File: src/rtl/mem_arb_pkg.sv
// Shared types and constants for the unified instruction/data memory arbiter.
// Response-state encoding, load/store width codes and the memory depth.
package mem_arb_pkg;

    typedef enum logic [1:0] {
        NONE    = 2'd0,
        IF_RESP = 2'd1,
        D_RESP  = 2'd2
    } resp_state_e;

    localparam logic [2:0] F3_B  = 3'b000;
    localparam logic [2:0] F3_H  = 3'b001;
    localparam logic [2:0] F3_W  = 3'b010;
    localparam logic [2:0] F3_BU = 3'b100;
    localparam logic [2:0] F3_HU = 3'b101;

    localparam int MEM_WORDS = 64;

    // Halfword accesses need bit 0 clear, word accesses need both low bits clear.
    function automatic logic is_misaligned(input logic [2:0] f3, input logic [1:0] lo);
        case (f3)
            F3_H, F3_HU: return lo[0];
            F3_W:        return lo != 2'b00;
            default:     return 1'b0;
        endcase
    endfunction

endpackage

File: src/rtl/unified_mem_arbiter_if.sv
// Request/response and memory-side signals of the unified memory arbiter.
// MISALIGN_CHECK_EN adds the d_misalign response strobe.
interface unified_mem_arbiter_if;

    logic        if_req;
    logic [31:0] if_addr;
    logic        if_gnt;
    logic        if_rvalid;
    logic [31:0] if_rdata;

    logic        d_read;
    logic        d_write;
    logic [2:0]  d_funct3;
    logic [31:0] d_addr;
    logic [31:0] d_wdata;
    logic        d_gnt;
    logic        d_rvalid;
    logic [31:0] d_rdata;
`ifdef MISALIGN_CHECK_EN
    logic        d_misalign;
`endif

    logic        mem_read;
    logic        mem_write;
    logic [2:0]  mem_funct3;
    logic [5:0]  mem_addr;
    logic [31:0] mem_wdata;
    logic [31:0] mem_rdata;

    // Pipeline stages plus memory block, seen from outside the arbiter.
    modport master (
        output if_req, if_addr, d_read, d_write, d_funct3, d_addr, d_wdata, mem_rdata,
        input  if_gnt, if_rvalid, if_rdata, d_gnt, d_rvalid, d_rdata,
        input  mem_read, mem_write, mem_funct3, mem_addr, mem_wdata
`ifdef MISALIGN_CHECK_EN
        , input d_misalign
`endif
    );

    modport slave (
        input  if_req, if_addr, d_read, d_write, d_funct3, d_addr, d_wdata, mem_rdata,
        output if_gnt, if_rvalid, if_rdata, d_gnt, d_rvalid, d_rdata,
        output mem_read, mem_write, mem_funct3, mem_addr, mem_wdata
`ifdef MISALIGN_CHECK_EN
        , output d_misalign
`endif
    );

endinterface

File: src/rtl/unified_mem_arbiter.sv
// Single-port memory arbiter between fetch and load/store with fetch aging.
// Optional MISALIGN_CHECK_EN suppresses misaligned data accesses and flags them.
module unified_mem_arbiter
    import mem_arb_pkg::*;
#(
    parameter int DATA_BASE_WORD = 53,
    parameter int STARVE_LIMIT   = 3
) (
    input logic                  clk,
    input logic                  rst,
    unified_mem_arbiter_if.slave bus
);

    localparam logic [3:0] LIMIT = 4'(STARVE_LIMIT);
    localparam logic [5:0] BASE  = 6'(DATA_BASE_WORD % MEM_WORDS);

    logic        d_req;
    logic        force_if;
    logic        if_gnt;
    logic        d_gnt;
    logic        mis;
    logic        load_gnt;
    logic [5:0]  d_word;

    resp_state_e resp_q, resp_d;
    logic [3:0]  starve_q, starve_d;
    logic [31:0] if_rdata_q;
    logic [31:0] d_rdata_q;

    assign d_req    = bus.d_read | bus.d_write;
    assign force_if = (starve_q == LIMIT);
    assign if_gnt   = bus.if_req & (~d_req | force_if);
    assign d_gnt    = d_req & ~if_gnt;
    // 6-bit add wraps the data window around the top of memory.
    assign d_word   = BASE + bus.d_addr[7:2];

`ifdef MISALIGN_CHECK_EN
    logic misalign_q;
    assign mis = is_misaligned(bus.d_funct3, bus.d_addr[1:0]);
    logic unused_addr;
    assign unused_addr = ^{bus.if_addr[31:8], bus.if_addr[1:0], bus.d_addr[31:8]};
`else
    assign mis = 1'b0;
    logic unused_addr;
    assign unused_addr = ^{bus.if_addr[31:8], bus.if_addr[1:0], bus.d_addr[31:8], bus.d_addr[1:0]};
`endif

    // A store with d_read also high is still just a store.
    assign load_gnt = d_gnt & bus.d_read & ~bus.d_write & ~mis;

    always_comb begin
        bus.mem_read   = 1'b0;
        bus.mem_write  = 1'b0;
        bus.mem_funct3 = 3'b000;
        bus.mem_addr   = 6'd0;
        if (if_gnt) begin
            bus.mem_read   = 1'b1;
            bus.mem_funct3 = F3_W;
            bus.mem_addr   = bus.if_addr[7:2];
        end else if (d_gnt) begin
            bus.mem_read   = bus.d_read & ~bus.d_write & ~mis;
            bus.mem_write  = bus.d_write & ~mis;
            bus.mem_funct3 = bus.d_funct3;
            bus.mem_addr   = d_word;
        end
    end

    assign bus.mem_wdata = bus.d_wdata;

    always_comb begin
        starve_d = starve_q;
        if (!bus.if_req || if_gnt)
            starve_d = 4'd0;
        else if (starve_q != LIMIT)
            starve_d = starve_q + 4'd1;

        resp_d = NONE;
        if (if_gnt)
            resp_d = IF_RESP;
        else if (load_gnt)
            resp_d = D_RESP;
    end

    always_ff @(posedge clk or posedge rst) begin
        if (rst) begin
            resp_q     <= NONE;
            starve_q   <= 4'd0;
            if_rdata_q <= 32'd0;
            d_rdata_q  <= 32'd0;
`ifdef MISALIGN_CHECK_EN
            misalign_q <= 1'b0;
`endif
        end else begin
            resp_q   <= resp_d;
            starve_q <= starve_d;
            if (if_gnt)
                if_rdata_q <= bus.mem_rdata;
            if (load_gnt)
                d_rdata_q <= bus.mem_rdata;
`ifdef MISALIGN_CHECK_EN
            misalign_q <= d_gnt & mis;
`endif
        end
    end

    assign bus.if_gnt    = if_gnt;
    assign bus.d_gnt     = d_gnt;
    assign bus.if_rvalid = (resp_q == IF_RESP);
    assign bus.d_rvalid  = (resp_q == D_RESP);
    assign bus.if_rdata  = if_rdata_q;
    assign bus.d_rdata   = d_rdata_q;
`ifdef MISALIGN_CHECK_EN
    assign bus.d_misalign = misalign_q;
`endif

endmodule

File: src/flat_wrapper.sv
// flat-port wrapper written by rule: the top's interface ports become plain ports
module unified_mem_arbiter_flat import mem_arb_pkg::*;
#(
    parameter int DATA_BASE_WORD = 53,
    parameter int STARVE_LIMIT   = 3
)
  (clk, rst, bus_if_req, bus_if_addr, bus_d_read, bus_d_write, bus_d_funct3, bus_d_addr, bus_d_wdata, bus_mem_rdata, bus_if_gnt, bus_if_rvalid, bus_if_rdata, bus_d_gnt, bus_d_rvalid, bus_d_rdata, bus_mem_read, bus_mem_write, bus_mem_funct3, bus_mem_addr, bus_mem_wdata);
  unified_mem_arbiter_if bus_i ();
  input logic clk;
  input logic rst;
  input wire logic [$bits(bus_i.if_req)-1:0] bus_if_req;
  input wire logic [$bits(bus_i.if_addr)-1:0] bus_if_addr;
  input wire logic [$bits(bus_i.d_read)-1:0] bus_d_read;
  input wire logic [$bits(bus_i.d_write)-1:0] bus_d_write;
  input wire logic [$bits(bus_i.d_funct3)-1:0] bus_d_funct3;
  input wire logic [$bits(bus_i.d_addr)-1:0] bus_d_addr;
  input wire logic [$bits(bus_i.d_wdata)-1:0] bus_d_wdata;
  input wire logic [$bits(bus_i.mem_rdata)-1:0] bus_mem_rdata;
  output wire logic [$bits(bus_i.if_gnt)-1:0] bus_if_gnt;
  output wire logic [$bits(bus_i.if_rvalid)-1:0] bus_if_rvalid;
  output wire logic [$bits(bus_i.if_rdata)-1:0] bus_if_rdata;
  output wire logic [$bits(bus_i.d_gnt)-1:0] bus_d_gnt;
  output wire logic [$bits(bus_i.d_rvalid)-1:0] bus_d_rvalid;
  output wire logic [$bits(bus_i.d_rdata)-1:0] bus_d_rdata;
  output wire logic [$bits(bus_i.mem_read)-1:0] bus_mem_read;
  output wire logic [$bits(bus_i.mem_write)-1:0] bus_mem_write;
  output wire logic [$bits(bus_i.mem_funct3)-1:0] bus_mem_funct3;
  output wire logic [$bits(bus_i.mem_addr)-1:0] bus_mem_addr;
  output wire logic [$bits(bus_i.mem_wdata)-1:0] bus_mem_wdata;
  assign bus_i.if_req = bus_if_req;
  assign bus_i.if_addr = bus_if_addr;
  assign bus_i.d_read = bus_d_read;
  assign bus_i.d_write = bus_d_write;
  assign bus_i.d_funct3 = bus_d_funct3;
  assign bus_i.d_addr = bus_d_addr;
  assign bus_i.d_wdata = bus_d_wdata;
  assign bus_i.mem_rdata = bus_mem_rdata;
  assign bus_if_gnt = bus_i.if_gnt;
  assign bus_if_rvalid = bus_i.if_rvalid;
  assign bus_if_rdata = bus_i.if_rdata;
  assign bus_d_gnt = bus_i.d_gnt;
  assign bus_d_rvalid = bus_i.d_rvalid;
  assign bus_d_rdata = bus_i.d_rdata;
  assign bus_mem_read = bus_i.mem_read;
  assign bus_mem_write = bus_i.mem_write;
  assign bus_mem_funct3 = bus_i.mem_funct3;
  assign bus_mem_addr = bus_i.mem_addr;
  assign bus_mem_wdata = bus_i.mem_wdata;
  unified_mem_arbiter #(.DATA_BASE_WORD(DATA_BASE_WORD), .STARVE_LIMIT(STARVE_LIMIT)) u_core (.clk(clk), .rst(rst), .bus(bus_i));
endmodule
File: config.mk
export PLATFORM = asap7
export DESIGN_NAME = unified_mem_arbiter_flat
export DESIGN_NICKNAME = d
export VERILOG_FILES = /design/src/rtl/mem_arb_pkg.sv /design/src/rtl/unified_mem_arbiter_if.sv /design/src/rtl/unified_mem_arbiter.sv /design/src/flat_wrapper.sv
export SDC_FILE = /design/constraint.sdc
export NUM_CORES = 1
export LEC_CHECK = 0
export ABC_AREA = 0
export CORE_UTILIZATION = 36
export CORNER = BC
export CTS_CLUSTER_DIAMETER = 8
export DETAILED_ROUTE_END_ITERATION = 7
export DONT_BUFFER_PORTS = 1
export HOLD_SLACK_MARGIN = 3.0
export PLACE_DENSITY_LB_ADDON = 0.15
export SETUP_SLACK_MARGIN = 2.0
export SYNTH_ARGS = -nofsm -noshare
export SYNTH_HDL_FRONTEND = slang
export SYNTH_SLANG_ARGS = --single-unit
File: constraint.sdc
# times in ps, capacitances in fF
create_clock -name clk -period 360 [get_ports clk]
set_clock_uncertainty 5 [all_clocks]
set_input_delay 72 -clock clk [delete_from_list [all_inputs] [get_ports clk]]
set_output_delay 72 -clock clk [all_outputs]
set_load 2 [all_outputs]
[Word level (Yosys, flattened, before mapping)]
Index checks and enable logic that the tools add are counted.
Storage, ports and cells
  memory bits (read-only): 0
  logic and storage cells: 35
  output and inout bits: 111
  input bits: 136
  memories: 0
  bits in latches: 0
  memory bits (writable): 0
  register bits after elaboration: 70
Operators by class
  multipliers: 0
  add/sub/neg operators: 2
  shifts and indexed selects: 0
  divide/modulo/power cells: 0
  bitwise operators: 10
  multiplexer cells: 12
  reduce and logical (&&, ||, !) cells: 3
  magnitude comparators: 0
  equality and inequality tests: 4
Operators with widths (count)
  $mux 6: 2
  $mux 4: 2
  $add 6x6->6 const A: 1
  $mux 3: 2
  $and 1x1->1: 5
  $add 4x1->4 const B: 1
  $eq 4x2->1 const B: 1
  $mux 1: 4
  $mux 2: 2
  $ne 4x2->1 const B: 1
  $not 1->1: 3
  $eq 2x1->1 const B: 1
  $eq 2x2->1 const B: 1
  $or 1x1->1: 2
  $reduce_bool 2->1: 1
  $logic_not 1->1: 1
  $logic_or 1x1->1: 1

[Depth between registers and ports, before layout]
  depth after elaboration: 10
  gate-level depth with buffers: 7
  mapped depth without buffers: 5

[Worst setup path after synthesis]
OpenSTA, ideal clock, no wires.
  path type: input to output
  start point: in bus_d_read
  end point: out bus_mem_addr[3]
  cell stages on the path: 7
  buffers on the path: 3
  data required time: 283.0 ps
  arrival: 186.0 ps
  path slack: 97.0 ps
  cell sequence: OR2x2 > BUFx6f > OAI21x1 > BUFx6f > BUFx3 > AO22x1 > OA21x2
Between the ends
  word-level cells in the longest chain between the ends: 8
Ends and longest elaborated chain
  start: declaration: RTL line flat_wrapper.sv:13  | input wire logic [$bits(bus_i.d_read)-1:0] bus_d_read;
  $or 1x1->1 *: RTL line unified_mem_arbiter.sv:30  | assign d_req = bus.d_read | bus.d_write;
  $not 1->1: RTL line unified_mem_arbiter.sv:32  | assign if_gnt = bus.if_req & (~d_req | force_if);
  $or 1x1->1: RTL line unified_mem_arbiter.sv:32
  $and 1x1->1: RTL line unified_mem_arbiter.sv:32
  $not 1->1: RTL line unified_mem_arbiter.sv:33  | assign d_gnt = d_req & ~if_gnt;
  $and 1x1->1: RTL line unified_mem_arbiter.sv:33
  $mux 6: RTL line unified_mem_arbiter.sv:60  | end else if (d_gnt) begin
  $mux 6 *: RTL line unified_mem_arbiter.sv:56  | if (if_gnt) begin
  end: declaration: RTL line flat_wrapper.sv:28  | output wire logic [$bits(bus_i.mem_addr)-1:0] bus_mem_addr;
Every way passes the cells marked *; elsewhere a longest branch is shown, timed or not.

[Worst setup path in the final report]
  start point: reg u_core.starve_q[0]
  end point: out bus_mem_addr[4]
Between the ends
  word-level cells in the longest chain between the ends: 7
Ends and longest elaborated chain
  start: declaration: RTL line unified_mem_arbiter.sv:26  | logic [3:0] starve_q, starve_d;
  start signal: assignment: RTL line unified_mem_arbiter.sv:95  | starve_q <= starve_d;
  $eq 4x2->1: RTL line unified_mem_arbiter.sv:31  | assign force_if = (starve_q == LIMIT);
  $or 1x1->1: RTL line unified_mem_arbiter.sv:32
  $and 1x1->1: RTL line unified_mem_arbiter.sv:32
  $not 1->1: RTL line unified_mem_arbiter.sv:33
  $and 1x1->1: RTL line unified_mem_arbiter.sv:33
  net bus_d_gnt: RTL line flat_wrapper.sv:22  | output wire logic [$bits(bus_i.d_gnt)-1:0] bus_d_gnt;
  $mux 6: RTL line unified_mem_arbiter.sv:60
  $mux 6: RTL line unified_mem_arbiter.sv:56
The timed path passes the listed nets, and every way through them passes these cells.

==> out/results.ini <==
[synthesis]
synth_seq_cells = 70
yosysSeqAreaShare_pct = 47.53
synth.avg_cell_area_sq_um = 0.1489
ys_warn_count = 1
yosys-top-cells-area = DFFASRHQNx1 (48%), AO211x2 (13%), OA21x2 (12%)
netlist_instances = 375
yosysTopAreaCell = DFFASRHQNx1
async_flop_share_pct = 100.0
synth_ff_type = DFFASRHQNx1
synth_top_area_share_pct = 47.53
syn_area_sq_um = 55.83
ys_types = 24

[power_and_ir_drop]
comb_power_share_pct = 28.1
power.internal_mw = 0.5021
p_leak_nw = 23.61
p_seq_share_pct = 45.8
p_switching_mw = 0.2295
peakVddDrop_v = 0.002394
p_clk_share_pct = 26.1
power.density_nw_per_um2 = 12450
swShare_pct = 31.36

[placement]
place_congestion = 0.5612
hpwl_um = 810.1
place_inst = 478
port-buffer-count = 0

[clock_network]
cts_made_buffers = 9
cts_setup_buffers = 0
clk-insertion-delay-late_ps = 46
cts_tree = built
root_buffer = BUFx4
clk_pin_slew_worst_paths_ps = 18
post_cts_resized = 0
cts_buffer_depth = 2
cts_hold_buf = 0
htree_levels = 3
clock-sinks = 70

[detailed_routing]
firstDrtPassIters = 4
drc = 0
drtIter0Drc = 95
antenna_left = 0
viasPerCell = 6.917
vias = 3403
wl_per_cell_um = 2.463
routed_wl_um = 1212

[setup_path]
cp_top_family = compound AO/OA/AOI/OAI gates
crit_fanout = 73
start_kind = register
endpoint_kind = output pin
r2r_cells = 6
worst-path-buf-inv = 1
crit_path_top_delay_cell = DFFASRHQNx1
timing.critical_path.cells = OR2x2, OAI21x1, BUFx6f, AOI22x1, AO32x1
arrival_ps = 245
cp.required_ps = 283
crit_type = register to output pin
path_depth = 5
cp_slowest_stage_delay_ps = 48

[final_layout]
area_growth_pct = 5.249
stdcell_count = 492
utilization_pct = 38.94
diodes = 0
layout_common_cells = INVx1 (70), DFFASRHQNx1 (70), TIEHIx1 (70)
layout-drive-gt1-share_pct = 32.84
num-nets-final = 535

[floorplan]
num_rows = 45
die_w_um = 14.45
initial_core_util_pct = 37.00
die_area_sq_um = 208.9
pin_count = 247
coreArea_sq_um = 150.9
die_y_um = 14.45

[status]
status = completed

[grt]
globalRouteOverflowTotal = 0
track_usage_pct = 7.111
grt_pass1_wl_um = 1830
grt_max_degree = 78
grt_pass1_vias = 3188

[sta]
finalCriticalPeriod_ps = 321.5
maxSlewViolCount = 0
maxSlewHeadroom_pct = 28.68
hold_viol = 0
setup_viol = 0
rsz0062_at_grt = false
max_freq_mhz = 3110
tns_ps = 0
worst_pin_slew_ps = 228.2
period_share_pct = 89.32

[worst_hold_path]
hold_depth = 1
hp-class = primary input to register

[job]
cap_violations = 0

==> cell usage after synthesis (all sizes together), types with 2 or more instances <==
| master | n |
|---|---|
| AND3 | 6 |
| DFFASRHQN | 70 |
| OR3 | 2 |
| NAND2 | 4 |
| INV | 72 |
| XNOR2 | 3 |
| AO32 | 2 |
| AO21 | 38 |
| OAI21 | 2 |
| OA21 | 66 |
| XOR2 | 3 |
| AOI21 | 2 |
| AO211 | 32 |
| AND2 | 6 |
| OR2 | 2 |
| BUF | 60 |
==> sequential cells by signal (all words and copies together) (netlist names) <==
| register | flops |
|---|---|
| u_core.bus.if_rdata | 32 |
| u_core.bus.d_rdata | 32 |
| u_core.starve_q | 4 |
| u_core.resp_q | 2 |
==> metal layers <==
metal  track usage (%)  routed length (um)  vias up
M3               12.06                 489      244
M7                   0                   0        -
M5               2.692                  67       16
M4               5.338                 197      106
M1                   -                   -     1163
M6              0.2747                   2        0
M2               15.24                 455     1874
==> stage by stage <==
| step | setup slack [ps] | cell area (sq um) | hold WS, ps | power, mW |
|---|---|---|---|---|
| after floorplan | 96.98 | 58.84 | 38.86 | 0.5506 |
| after global placement | 63.55 | 57.27 | 40.50 | 0.5478 |
| after detailed placement | 63.28 | 57.27 | 41.07 | 0.5492 |
| after CTS | 35.38 | 58.76 | 19.58 | 0.7393 |
| after global routing | 23.80 | 58.76 | 16.67 | 0.7595 |
| final | 38.45 | 58.76 | 20.73 | 0.7316 |
==> final timing paths <==
path                               startpoint                      end  slack, ps
setup / recovery           u_core.starve_q[0]          bus_mem_addr[4]         38
hold / removal              bus_mem_rdata[31]  u_core.bus.if_rdata[31]         21
setup reg to reg           u_core.starve_q[2]    u_core.bus.d_rdata[0]         93
hold reg to reg            u_core.starve_q[0]       u_core.starve_q[0]         42
max in group asynchronous                 rst   u_core.bus.d_rdata[31]        248
min in group asynchronous                 rst   u_core.bus.if_rdata[9]         63
==> power groups by stage <==
stage	combinational, mW	clock (mW)	sequential (mW)
after global routing	0.217	0.205	0.337
final	0.205	0.191	0.335
after detailed placement	0.207	0	0.342
after CTS	0.208	0.196	0.335
after global placement	0.206	0	0.342
after floorplan	0.209	0	0.341
==> worst register-to-register path, stage delays in order, from the launching register on <==
cell         delay [ps]
DFFASRHQNx1          54
NAND2x1              17
OAI21x1              12
BUFx6f               36
AOI21x1              74
BUFx6f               34
OA21x2               22
==> cell type report <==
class	instances	area (sq um)
clock buffers	13	1.414
flip-flops and latches	70	26.54
inverters	72	3.178
multi-input cells	172	21.40
fillers	747	92.15
tie cells	70	3.062
well taps	90	2.624
repair buffers	4	0.4666
clock inverters	1	0.07290
==> kinds of logic after synthesis <==
logic type | synth area share [%]
compound gates | 33.14
xor+xnor | 1.724
buf+inv | 14.05
flops | 47.53
other cells | 0.07835
simple gates | 3.473
Power figures use the tool's default switching activity.
